## src/rtl/uart_rxdrain_pkg.sv

```systemverilog
// Shared constants and state encoding for the UART receive-ring drain.
package uart_rxdrain_pkg;

    localparam int unsigned RING_LOG2      = 3;
    localparam logic [7:0]  TERM_BYTE_DFLT = 8'h0D;

    typedef enum logic {
        S_EMPTY = 1'b0,
        S_FULL  = 1'b1
    } drain_state_e;

endpackage

```

## src/rtl/uart_rxdrain.sv

```systemverilog
// Drains the UART receive ring in order onto a registered valid/ready byte stream,
// tracking occupancy from tail pointer advances and flagging overruns.
module uart_rxdrain
    import uart_rxdrain_pkg::*;
#(
    parameter int unsigned DEPTH_LOG2 = RING_LOG2,
    parameter logic [7:0]  TERM_BYTE  = TERM_BYTE_DFLT
) (
    input  logic                  clk,
    input  logic                  nrst,
    input  logic [DEPTH_LOG2-1:0] tail_addr,
    input  logic [7:0]            rd_data,
    output logic [DEPTH_LOG2-1:0] rd_addr,
    input  logic                  flush,
    output logic [7:0]            out_data,
    output logic                  out_last,
    output logic                  out_valid,
    input  logic                  out_ready,
    output logic [DEPTH_LOG2:0]   pending,
    output logic                  ovf,
    input  logic                  clr_ovf
);

    localparam logic [DEPTH_LOG2:0] PEND_FULL = {1'b1, {DEPTH_LOG2{1'b0}}};

    drain_state_e            state_q, state_d;
    logic [DEPTH_LOG2-1:0]   head_q, head_d;
    logic [DEPTH_LOG2-1:0]   tail_q, tail_d;
    logic [DEPTH_LOG2:0]     pending_q, pending_d;
    logic [7:0]              data_q, data_d;
    logic                    last_q, last_d;
    logic                    ovf_q, ovf_d;
    logic                    arr, fetch, overrun;

    always_comb begin
        arr       = (tail_addr != tail_q);
        fetch     = (pending_q != '0) && ((state_q == S_EMPTY) || out_ready);
        overrun   = arr && !fetch && (pending_q == PEND_FULL);
        state_d   = state_q;
        head_d    = head_q;
        tail_d    = tail_q;
        pending_d = pending_q;
        data_d    = data_q;
        last_d    = last_q;
        ovf_d     = ovf_q;

        if (clr_ovf) begin
            ovf_d = 1'b0;
        end

        if (flush) begin
            head_d    = tail_addr;
            tail_d    = tail_addr;
            pending_d = '0;
            state_d   = S_EMPTY;
        end else begin
            tail_d = tail_addr;
            if (fetch) begin
                data_d  = rd_data;
                last_d  = (rd_data == TERM_BYTE);
                head_d  = head_q + 1'b1;
                state_d = S_FULL;
            end else if ((state_q == S_FULL) && out_ready) begin
                state_d = S_EMPTY;
            end

            if (arr && !fetch && !overrun) begin
                pending_d = pending_q + 1'b1;
            end else if (fetch && !arr) begin
                pending_d = pending_q - 1'b1;
            end

            // Ring full and nothing drained: the oldest unfetched slot is being
            // overwritten, so skip past it; set beats a same-cycle clear.
            if (overrun) begin
                head_d = head_q + 1'b1;
                ovf_d  = 1'b1;
            end
        end
    end

    always_ff @(posedge clk or negedge nrst) begin
        if (!nrst) begin
            state_q   <= S_EMPTY;
            head_q    <= '0;
            tail_q    <= '0;
            pending_q <= '0;
            data_q    <= '0;
            last_q    <= 1'b0;
            ovf_q     <= 1'b0;
        end else begin
            state_q   <= state_d;
            head_q    <= head_d;
            tail_q    <= tail_d;
            pending_q <= pending_d;
            data_q    <= data_d;
            last_q    <= last_d;
            ovf_q     <= ovf_d;
        end
    end

    assign rd_addr   = head_q;
    assign out_data  = data_q;
    assign out_last  = last_q;
    assign out_valid = (state_q == S_FULL);
    assign pending   = pending_q;
    assign ovf       = ovf_q;

endmodule

```

## config.mk

```make
export PLATFORM = ihp-sg13g2
export DESIGN_NAME = uart_rxdrain
export DESIGN_NICKNAME = d
export VERILOG_FILES = /design/src/rtl/uart_rxdrain_pkg.sv /design/src/rtl/uart_rxdrain.sv
export SDC_FILE = /design/constraint.sdc
export NUM_CORES = 1
export LEC_CHECK = 0
export BUFFER_PORTS_ARGS = -buffer_cell sg13g2_buf_1
export CAP_MARGIN = 25
export CORE_AREA = 24 24 87 90
export CTS_BUF_LIST = sg13g2_buf_8
export DETAILED_ROUTE_END_ITERATION = 7
export DIE_AREA = 0 0 111 114
export GPL_ROUTABILITY_DRIVEN = 0
export PLACE_DENSITY = 0.82
export SETUP_SLACK_MARGIN = 0.4
export SLEW_MARGIN = 20
export SYNTH_ARGS = -nofsm -noshare
export SYNTH_HDL_FRONTEND = slang
export SYNTH_SLANG_ARGS = --single-unit
export TNS_END_PERCENT = 10
```

## constraint.sdc

```tcl
create_clock -name clk -period 1.45 [get_ports clk]
set_clock_uncertainty 0.2 [all_clocks]
set_input_delay 0.2175 -clock clk [delete_from_list [all_inputs] [get_ports clk]]
set_output_delay 0.2175 -clock clk [all_outputs]
set_load 0.02 [all_outputs]
```

-- Word level (Yosys, flattened, before mapping)
Index checks and enable logic that the tools add are counted.
- input port bits: 16
- output and inout bits: 18
- logic and storage cells: 42
- register bits after elaboration: 21
- bitwise operators: 2
- equal/unequal tests: 3
- add/subtract/negate cells: 3
- reductions and logical operators: 15
- multiplexer cells: 12
- operators by type and width (kind ; number):
    $mux W4 ; 3
    $mux W3 ; 3
    $reduce_bool A3 Y1 ; 3
    $eq A8 B4 Y1 const B ; 1
    $logic_and A1 B1 Y1 ; 6
    $mux W1 ; 6
    $add A4 B1 Y4 const B ; 1
    $eq A4 B4 Y1 const B ; 1
    $reduce_bool A4 Y1 ; 1
    $sub A4 B1 Y4 const B ; 1
    $add A3 B1 Y3 const B ; 1
    $logic_not A1 Y1 ; 3
    $ne A3 B3 Y1 ; 1
    $not A1 Y1 ; 2
    $reduce_and A2 Y1 ; 1
    $logic_or A1 B1 Y1 ; 1

-- Depth between registers and ports, before layout
Gate-level depths: netlist of run 1.
- word-level depth: 10
- gate-level depth with buffers: 6
- mapped depth without buffers: 5

-- Worst setup path after synthesis of run 1
OpenSTA, ideal clock, no wires.
- path kind: register to register
- start: register pending_q[1], in the netlist pending[1]
- end: register pending_q[0], in the netlist pending[0]
- library setup time: 0.122 ns
- cell stages (with the launch flop): 6
- required time: 1.128 ns
- arrival: 0.982 ns
- slack: 0.146 ns
- period minus slack after synthesis: 1.304 ns
- buffers on the path: 1
- cells stage by stage: dfrbpq_1 buf_16 or3_1 a221oi_1 mux2_2 mux2_1
- longest elaborated chain between the ends: 9
- elaborated cells between the ends (all ways): 12
- those cells by class: eq/ne: 1; mux: 2; reduce/logical: 9
- RTL lines (element ; line ; RTL):
    start, declared ; uart_rxdrain.sv:29 ; logic [DEPTH_LOG2:0] pending_q, pending_d;
    start signal, assigned ; uart_rxdrain.sv:95 ; pending_q <= pending_d;
    $reduce_bool A4 Y1 ; uart_rxdrain.sv:37 ; fetch = (pending_q != '0) && ((state_q == S_EMPTY) || out_ready);
    $logic_and A1 B1 Y1 ; uart_rxdrain.sv:37 ;
    $logic_not A1 Y1 ; uart_rxdrain.sv:38, uart_rxdrain.sv:67 ;
    $logic_and A1 B1 Y1 ; uart_rxdrain.sv:38, uart_rxdrain.sv:67 ;
    $logic_and A1 B1 Y1 ; uart_rxdrain.sv:38 ; overrun = arr && !fetch && (pending_q == PEND_FULL);
    $logic_not A1 Y1 ; uart_rxdrain.sv:67 ; if (arr && !fetch && !overrun) begin
    $logic_and A1 B1 Y1 ; uart_rxdrain.sv:67 ;
    $mux W4 ; uart_rxdrain.sv:67 ;
    $mux W4 ; uart_rxdrain.sv:51 ; if (flush) begin
Parallel ways exist; a longest one is shown, timed or not.
A chain may end at the register's enable or synchronous reset.

-- Final worst setup path of run 1
- start: input tail_addr[0]
- end: register pending_q[1], in the netlist pending[1]
- longest elaborated chain between the ends: 7
- elaborated cells between the ends (all ways): 10
- those cells by class: eq/ne: 1; mux: 2; reduce/logical: 7
- RTL lines (element ; line ; RTL):
    start, declared ; uart_rxdrain.sv:11 ; input logic [DEPTH_LOG2-1:0] tail_addr,
    $ne A3 B3 Y1 (*) ; uart_rxdrain.sv:36 ; arr = (tail_addr != tail_q);
    $logic_and A1 B1 Y1 ; uart_rxdrain.sv:38, uart_rxdrain.sv:67 ;
    $logic_and A1 B1 Y1 ; uart_rxdrain.sv:38 ;
    $logic_not A1 Y1 ; uart_rxdrain.sv:67 ;
    $logic_and A1 B1 Y1 ; uart_rxdrain.sv:67 ;
    $mux W4 ; uart_rxdrain.sv:67 ;
    $mux W4 ; uart_rxdrain.sv:51 ;
Mark *: on every way between the ends. The rest lies on a longest branch, timed or not.

==> results of run 1 <==
==> routing by layer <==
metal   part of all wire (%)  vias up  routed length [um]
Metal1                     -      497                   -
Metal2                    55      450                2360
Metal3                    43       28                1830
Metal4                   2.4        0                 102
Metal5                     0        -                   0
==> through the flow <==
step	power, W	worst slack (ps)	utilization, %	area [sq um]
2_1_floorplan	0.00167	194	-	2030
3_3_place_gp	0.00183	98.1	59.4	2260
4_1_cts	0.00231	229	65.4	2490
5_1_grt	0.00243	143	65.9	2510
6_report	0.00232	201	65.9	2510
3_5_place_dp	0.00185	56.6	59.4	2260
==> registers in the layout (all words and copies together) (netlist names) <==
signal / count
tail_q: 3
out_valid: 1
out_last: 1
rd_addr: 3
ovf: 1
pending: 4
out_data: 8
==> area by class of cell <==
type,count,share of cell area (%)
flip-flops and latches,21,41.4
inverters,4,0.868
clock inverters,3,0.651
repair buffers,54,16.3
clock buffers,5,4.70
multi-input cells,74,36.1
==> report_power, final <==
| group | switching [W] | internal [W] |
|---|---|---|
| clock | 0.000155 | 0.000260 |
| combinational | 0.000416 | 0.000362 |
| sequential | 0.0000803 | 0.00105 |
| total | 0.000651 | 0.00167 |
==> layout by cell type (no fill, tap or decap), types with 3 or more instances in the layout <==
cell and instances:
inv_1 7, nand4_1 3, dfrbpq_1 16, buf_2 5, xor2_1 6, xnor2_1 4, mux2_1 11, nor2_1 8
nand2_1 7, o21ai_1 5, buf_8 5, a21oi_1 4, a221oi_1 3, dfrbpq_2 5, buf_1 48
==> cells by family after synthesis <==
family | Yosys count | share of synthesized area (%)
and+or+nand+nor | 37 | 18.2
AOI/OAI and AO/OA | 15 | 7.87
xor gates and xnor gates | 10 | 7.16
buffers and inverters | 8 | 5.28
muxes | 12 | 10.8
DFF | 21 | 50.7
==> what timing repair did <==
action | 4_1_cts | 5_1_grt
setup endpoints to repair | 19 | 19
gates resized for setup | 5 | 3
pin swaps | 3 | 4
hold buffers | 0 | 0
setup buffers | 10 | 2
==> worst paths after layout <==
check	slack, ps	cells past startpoint	endpoint	from
worst max-delay path	200	7	pending[1]	tail_addr[0]
worst min-delay path	10	1	tail_q[1]	tail_addr[1]
worst max register to register	200	6	pending[1]	tail_q[2]
worst min register to register	110	2	ovf	ovf
max in group asynchronous	560	2	out_data[3]	nrst
min in group asynchronous	200	1	rd_addr[1]	nrst
==> critical path: cells and delay by family <==
family / cells / cell delay [ps]
xor+xnor: 2 / 230
buf+inv: 2 / 220
simple gates: 2 / 230
mux: 1 / 170
==> results.cfg, run 1 <==
[logic_synthesis]
synth_area_sq_um = 2030
synth_area_leaders = dfrbpq_1, mux2_1, xor2_1
ys_warn_count = 1
synth_top_area_cell = dfrbpq_1
synth_nets = 119
ys_ff_latch = 21
avgSynthCellArea_sq_um = 19.7
syn_inst = 103
synth_common_cells = dfrbpq_1, mux2_1, nor2_1
synth_top_area_share_pct = 50.7
synth.most_common_cell = dfrbpq_1
synth_cell_types = 32
ys_seq_area_share_pct = 50.7
synth_top_flop_cell = dfrbpq_1

[critical_path]
crit_type = in -> reg
slowest_stage = nor3_2
required_ps = 1270
endpoint_kind = flip-flop
crit_top_cell = buf_1
start_kind = input pin
cp_cell_sequence = buf_1 -> xor2_1 -> nor3_2 -> buf_1 -> mux2_1 -> xnor2_1 -> nor2_1
crit_path_max_incr_delay_ps = 180
arrival_ps = 1070
crit_fanout = 4

[power]
vdd_ir_drop_max_uv = 5990
leakage_nw = 97.3
powerDensity_nw_per_um2 = 926

[floorplanning]
core_sq_um = 3800
die_height_um = 114
initial_core_util_pct = 53.3
dieArea_sq_um = 12700
ios = 34
taps = 0
num_rows = 16
dieWidth_um = 111

[final_layout]
fill_cells = 189
multiInputGateArea_sq_um = 905
antenna_cells = 0
stdcell_count = 161
seqCellArea_sq_um = 1040
nets = 176
drive_above_1_share_pct = 15.5
area_growth_pct = 23.6

[clocking]
clock-sinks = 21
numCtsBuffers = 5
cts.clk_slew.worst_paths_ps = 30
cts_max_level = 2
clock_latency_ps = 140
cts_tree = built
root_buffer = buf_8
cts_max_path_buffers = 2

[route]
first_pass_iters = 4
via_count = 975
routedWlPerCell_um = 26.7
vias_per_cell = 6.06
drt_iter0_drc = 53
finalWirelength_mm = 4.30
drc = 0
antenna_left = 0

[global_routing]
grt_start_max_net_pins = 9
top_usage_layer = Metal2
use_metal3_pct = 7.59
antenna_found_initial = 0
grt.total_usage_pct = 4.97
grt_pass1_wl_mm = 6.57
grt-ovfl-total = 0
metal2_usage_pct = 13.0
grt_pass1_vias = 1010
use_metal4_pct = 0

[placed_design]
dp_cells = 141
port_buffers = 33
dp_hpwl_mm = 3.37

[sta]
fin_crit_ps = 1250
fin_crit_sh_pct = 86.2
setup_viol = 0
clock.fmax_mhz = 800
final_hold_viol_count = 0
relSlewSlack_pct = 89.3
slew_viol_final = 0
rsz0062_at_grt = yes
tightest_slew_ps = 269
whs_ps = 12.7
setup_tns_ps = 0
drv_fanout = 0

[hold_path]
hold_path_class = in -> reg

[run]
cap_violations = 0

[status]
status = completed
Note: power is estimated with default switching activity, not from simulation.
==> run 2, diff against run 1 <==
Settings changed: CORE_AREA 24 24 87 90 to 24 24 88 91, CTS_BUF_LIST sg13g2_buf_8 to sg13g2_buf_16, DIE_AREA 0 0 111 114 to 0 0 112 115, PLACE_DENSITY 0.82 to 0.8.
==> results.cfg, run 2 (synthesis gave the netlist of run 1 again) <==
[placed_design]
port_buffers = 33
post_dp_cell_area_sq_um = 2250
dp_hpwl_mm = 3.29
pre_cts_ws_ps = 20.2

[clocking]
numCtsBuffers = 5
cts_hold_buf = 0
root_buffer = buf_16
cts_tree = built
clock-sinks = 21
cts_max_level = 2
cts_max_path_buffers = 2
cts.clk_slew.worst_paths_ps = 20
clock_latency_ps = 130

[power]
leakage_nw = 111
powerDensity_nw_per_um2 = 1010
vdd_ir_drop_max_uv = 5890

[final_layout]
nets = 178
area_growth_pct = 29.2
final_common_cell = buf_1
layout_common_cells = buf_1, dfrbpq_1, mux2_1, nor2_1
drive_above_1_share_pct = 12.3
fin_util_pct = 63.9
antenna_cells = 0
design_area_sq_um = 2620
largest_reg_flops = 8

[global_routing]
grt_start_max_net_pins = 9
grt_pass1_vias = 989
antenna_found_initial = 0
grt.total_usage_pct = 4.70
grt_pass1_wl_mm = 6.35
grt-ovfl-total = 0

[floorplanning]
die_height_um = 115
core_sq_um = 4100
ios = 34
num_rows = 17
dieWidth_um = 112
taps = 0
initial_core_util_pct = 49.4
dieArea_sq_um = 12900

[route]
wl_metal3_mm = 1.73
wl_metal2_mm = 2.43
drc = 0
via_count = 989
finalWirelength_mm = 4.30
routedWlPerCell_um = 26.4
vias_per_cell = 6.07
antenna_left = 0
wl_metal4_um = 138
first_pass_iters = 4
drt_iter0_drc = 65

[sta]
final_hold_viol_count = 0
clock.fmax_mhz = 775
rsz0062_at_grt = yes
whs_ps = 6.61
drv_fanout = 0
fin_crit_sh_pct = 89.0
setup_viol = 0
tightest_slew_ps = 220
setup_ws_ps = 159
setup_tns_ps = 0
relSlewSlack_pct = 91.2
slew_viol_final = 0
fin_crit_ps = 1290

[critical_path]
arrival_ps = 1090
endpoint_kind = flip-flop
cp_cell_sequence = buf_1 -> xor2_1 -> nor3_2 -> mux2_2 -> or2_1 -> a22oi_1
crit_fanout = 5
crit_path_max_incr_delay_ps = 240
crit_type = in -> reg
required_ps = 1250
start_kind = input pin
crit_family = simple AND/OR/NAND/NOR gates
ff2ff_setup_slack_ps = 160
slowest_stage = mux2_2
crit_buf_inv = 1

[status]
status = completed

[hold_path]
hold_path_class = in -> reg

[run]
cap_violations = 0
[run 2: cell types whose count changed in the layout (fill, tap and decap cells not counted)]
cell / change
buf_4: -1
buf_8: -4
buf_1: +5
buf_16: +5
nor3_2: -1
a21oi_1: +1
a21oi_2: -1
nor3_1: +1
buf_2: -3
[run 2: power breakdown]
group	internal (W)	total, W	switching, W
sequential	0.00105	0.00113	0.0000836
clock	0.000508	0.000695	0.000187
combinational	0.000387	0.000811	0.000425
total	0.00194	0.00264	0.000695
[run 2: layout make-up]
| cell class | count | area, sq um |
|---|---|---|
| Clock buffer | 5 | 227 |
| Timing Repair Buffer | 56 | 426 |
| Clock inverter | 3 | 16.3 |
| Sequential cell | 21 | 1040 |
| Fill cell | 206 | 1480 |
| Inverter | 4 | 21.8 |
| Multi-Input combinational cell | 74 | 893 |
[run 2: path summary, 6_finish.rpt]
check,startpoint,endpoint,cells after the start
max,tail_addr[2],pending[2],6
min,tail_addr[0],tail_q[0],1
max reg2reg,pending[0],pending[2],7
min reg2reg,ovf,ovf,2
max in group asynchronous,nrst,out_data[4],2
min in group asynchronous,nrst,pending[2],1
[run 2: layer usage]
layer	share of wire (%)	global-route usage, %
Metal5	0	0
Metal4	3.2	0
Metal3	40	6.91
Metal2	56	12.7
[run 2: worst register-to-register path, stage delays in order (launching register included)]
cell and delay [ps]:
dfrbpq_2 200, buf_8 80, buf_1 80, nor2_1 100, a221oi_1 110, mux2_2 170
or2_1 110, a22oi_1 80
[run 2: timing repair]
| action | CTS | global route |
|---|---|---|
| setup endpoints to repair | 17 | 17 |
| resized for setup | 2 | 4 |
| setup buffers | 6 | 8 |
| cloned | 0 | 0 |
| pin swaps | 5 | 9 |
[run 2: stage by stage]
stage	std cells	total power, W
2_1_floorplan	103	0.00167
3_3_place_gp	141	0.00182
6_report	163	0.00264
3_5_place_dp	141	0.00185
4_1_cts	155	0.00258
5_1_grt	163	0.00275
==> run 3, diff against run 2 <==
==> constraint.sdc (replaced) <==
create_clock -name clk -period 1.45 [get_ports clk]
set_clock_uncertainty 0.2 [all_clocks]
set_input_delay 0.145 -clock clk [delete_from_list [all_inputs] [get_ports clk]]
set_output_delay 0.145 -clock clk [all_outputs]
set_load 0.02 [all_outputs]
==> results.cfg, run 3 (synthesis gave the netlist of run 1 again) <==
[status]
status = completed

[hold_path]
hp-start = rd_data[1]
hold_path_class = in -> reg
holdPathStages = 2
hold_end = out_data[1]

[run]
cap_violations = 0

[critical_path]
crit_type = reg -> reg
required_ps = 1260
arrival_ps = 1070
cp_cell_sequence = or3_1 -> a221oi_1 -> buf_1 -> and2_1 -> a21oi_1 -> a22oi_1
rr_worst_depth = 6
r2r_end = pending[2]
ff2ff_setup_slack_ps = 190
crit_fanout = 5
start_kind = flip-flop
slowest_stage = or3_1
r2r-start = pending[2]
endpoint_kind = flip-flop
crit_path_max_incr_delay_ps = 210

[clocking]
cts_max_level = 2
cts_tree = built
clock_latency_ps = 130
cts_max_path_buffers = 2
cts.clk_slew.worst_paths_ps = 20
clock-sinks = 21
root_buffer = buf_16
numCtsBuffers = 5

[route]
via_count = 973
drc = 0
antenna_left = 0
first_pass_iters = 4
finalWirelength_mm = 4.37
routedWlPerCell_um = 27.3
vias_per_cell = 6.08
drt_iter0_drc = 61

[final_layout]
antenna_cells = 0
layout_common_cells = buf_1, dfrbpq_1, mux2_1, nor2_1
design_area_sq_um = 2620
area_growth_pct = 29.1
largest_reg_flops = 8
drive_above_1_share_pct = 11.3
final_common_cell = buf_1
nets = 175
fill_cells = 217

[floorplanning]
taps = 0
die_height_um = 115
ios = 34
dieWidth_um = 112
dieArea_sq_um = 12900
initial_core_util_pct = 49.4
num_rows = 17
core_sq_um = 4100

[sta]
clock.fmax_mhz = 795
whs_ps = 14.1
fin_crit_sh_pct = 86.7
setup_tns_ps = 0
slew_viol_final = 0
tightest_slew_ps = 216
relSlewSlack_pct = 91.4
final_hold_viol_count = 0
drv_fanout = 0
fin_crit_ps = 1260
setup_viol = 0
rsz0062_at_grt = yes

[power]
leakage_nw = 109
powerDensity_nw_per_um2 = 991
vdd_ir_drop_max_uv = 25400

[global_routing]
antenna_found_initial = 0
grt.total_usage_pct = 5.14
grt_pass1_vias = 998
grt-ovfl-total = 0
grt_start_max_net_pins = 9
grt_pass1_wl_mm = 6.72

[placed_design]
dp_hpwl_mm = 3.35
port_buffers = 33
post_dp_cell_area_sq_um = 2250
[run 3: area by class of cell]
| class | instances | area [sq um] | share of cell area (%) |
|---|---|---|---|
| flip-flops and latches | 21 | 1030 | 39.5 |
| multi-input cells | 74 | 893 | 34.1 |
| repair buffers | 53 | 426 | 16.3 |
| clock buffers | 5 | 227 | 8.66 |
| inverters | 4 | 21.8 | 0.832 |
| clock inverters | 3 | 16.3 | 0.624 |
[run 3: what timing repair did]
| action | in CTS | in global routing |
|---|---|---|
| setup buffers | 6 | 1 |
| pin swaps | 3 | 2 |
| gates resized for setup | 3 | 1 |
| hold buffers | 4 | 0 |
| endpoints found under the hold margin | 4 | 0 |
| endpoints found under the setup margin | 17 | 18 |
[run 3: worst max path at each step]
stage                 start         end  cells past startpoint
2_1_floorplan    pending[0]  pending[0]                      5
3_5_place_dp   tail_addr[2]  pending[2]                      6
4_1_cts          pending[0]  pending[0]                      4
5_1_grt          pending[2]  pending[2]                      6
6_report         pending[2]  pending[2]                      6
3_3_place_gp   tail_addr[1]  pending[2]                      6
[run 3: worst max-delay path: cells and delay by family (launching register included)]
| kind | cells | cell delay, ps |
|---|---|---|
| compound gates | 3 | 330 |
| buf+inv | 1 | 120 |
| flops | 1 | 200 |
| simple gates | 2 | 290 |
[run 3: where the power goes]
group | internal (W) | switching [W] | total [W]
Sequential | 0.00105 | 0.0000852 | 0.00113
Combinational | 0.000355 | 0.000406 | 0.000761
Clock | 0.000508 | 0.000194 | 0.000702
Total | 0.00191 | 0.000685 | 0.00259
[run 3: per-stage QoR]
step | util (%) | power (W) | instances | setup WS (ps)
2_1_floorplan | - | 0.00167 | 103 | 194
4_1_cts | 63.6 | 0.00260 | 159 | 201
3_5_place_dp | 54.9 | 0.00185 | 141 | 152
5_1_grt | 63.8 | 0.00272 | 160 | 119
3_3_place_gp | 54.9 | 0.00182 | 141 | 169
6_report | 63.8 | 0.00259 | 160 | 193
[run 3: metal layers]
layer / GRT usage, % / routed length [um] / up-vias
Metal5: 0 / 0 / -
Metal4: 0 / 198 / 0
Metal3: 6.77 / 1750 / 36
Metal2: 14.9 / 2420 / 440
Metal1: - / - / 497
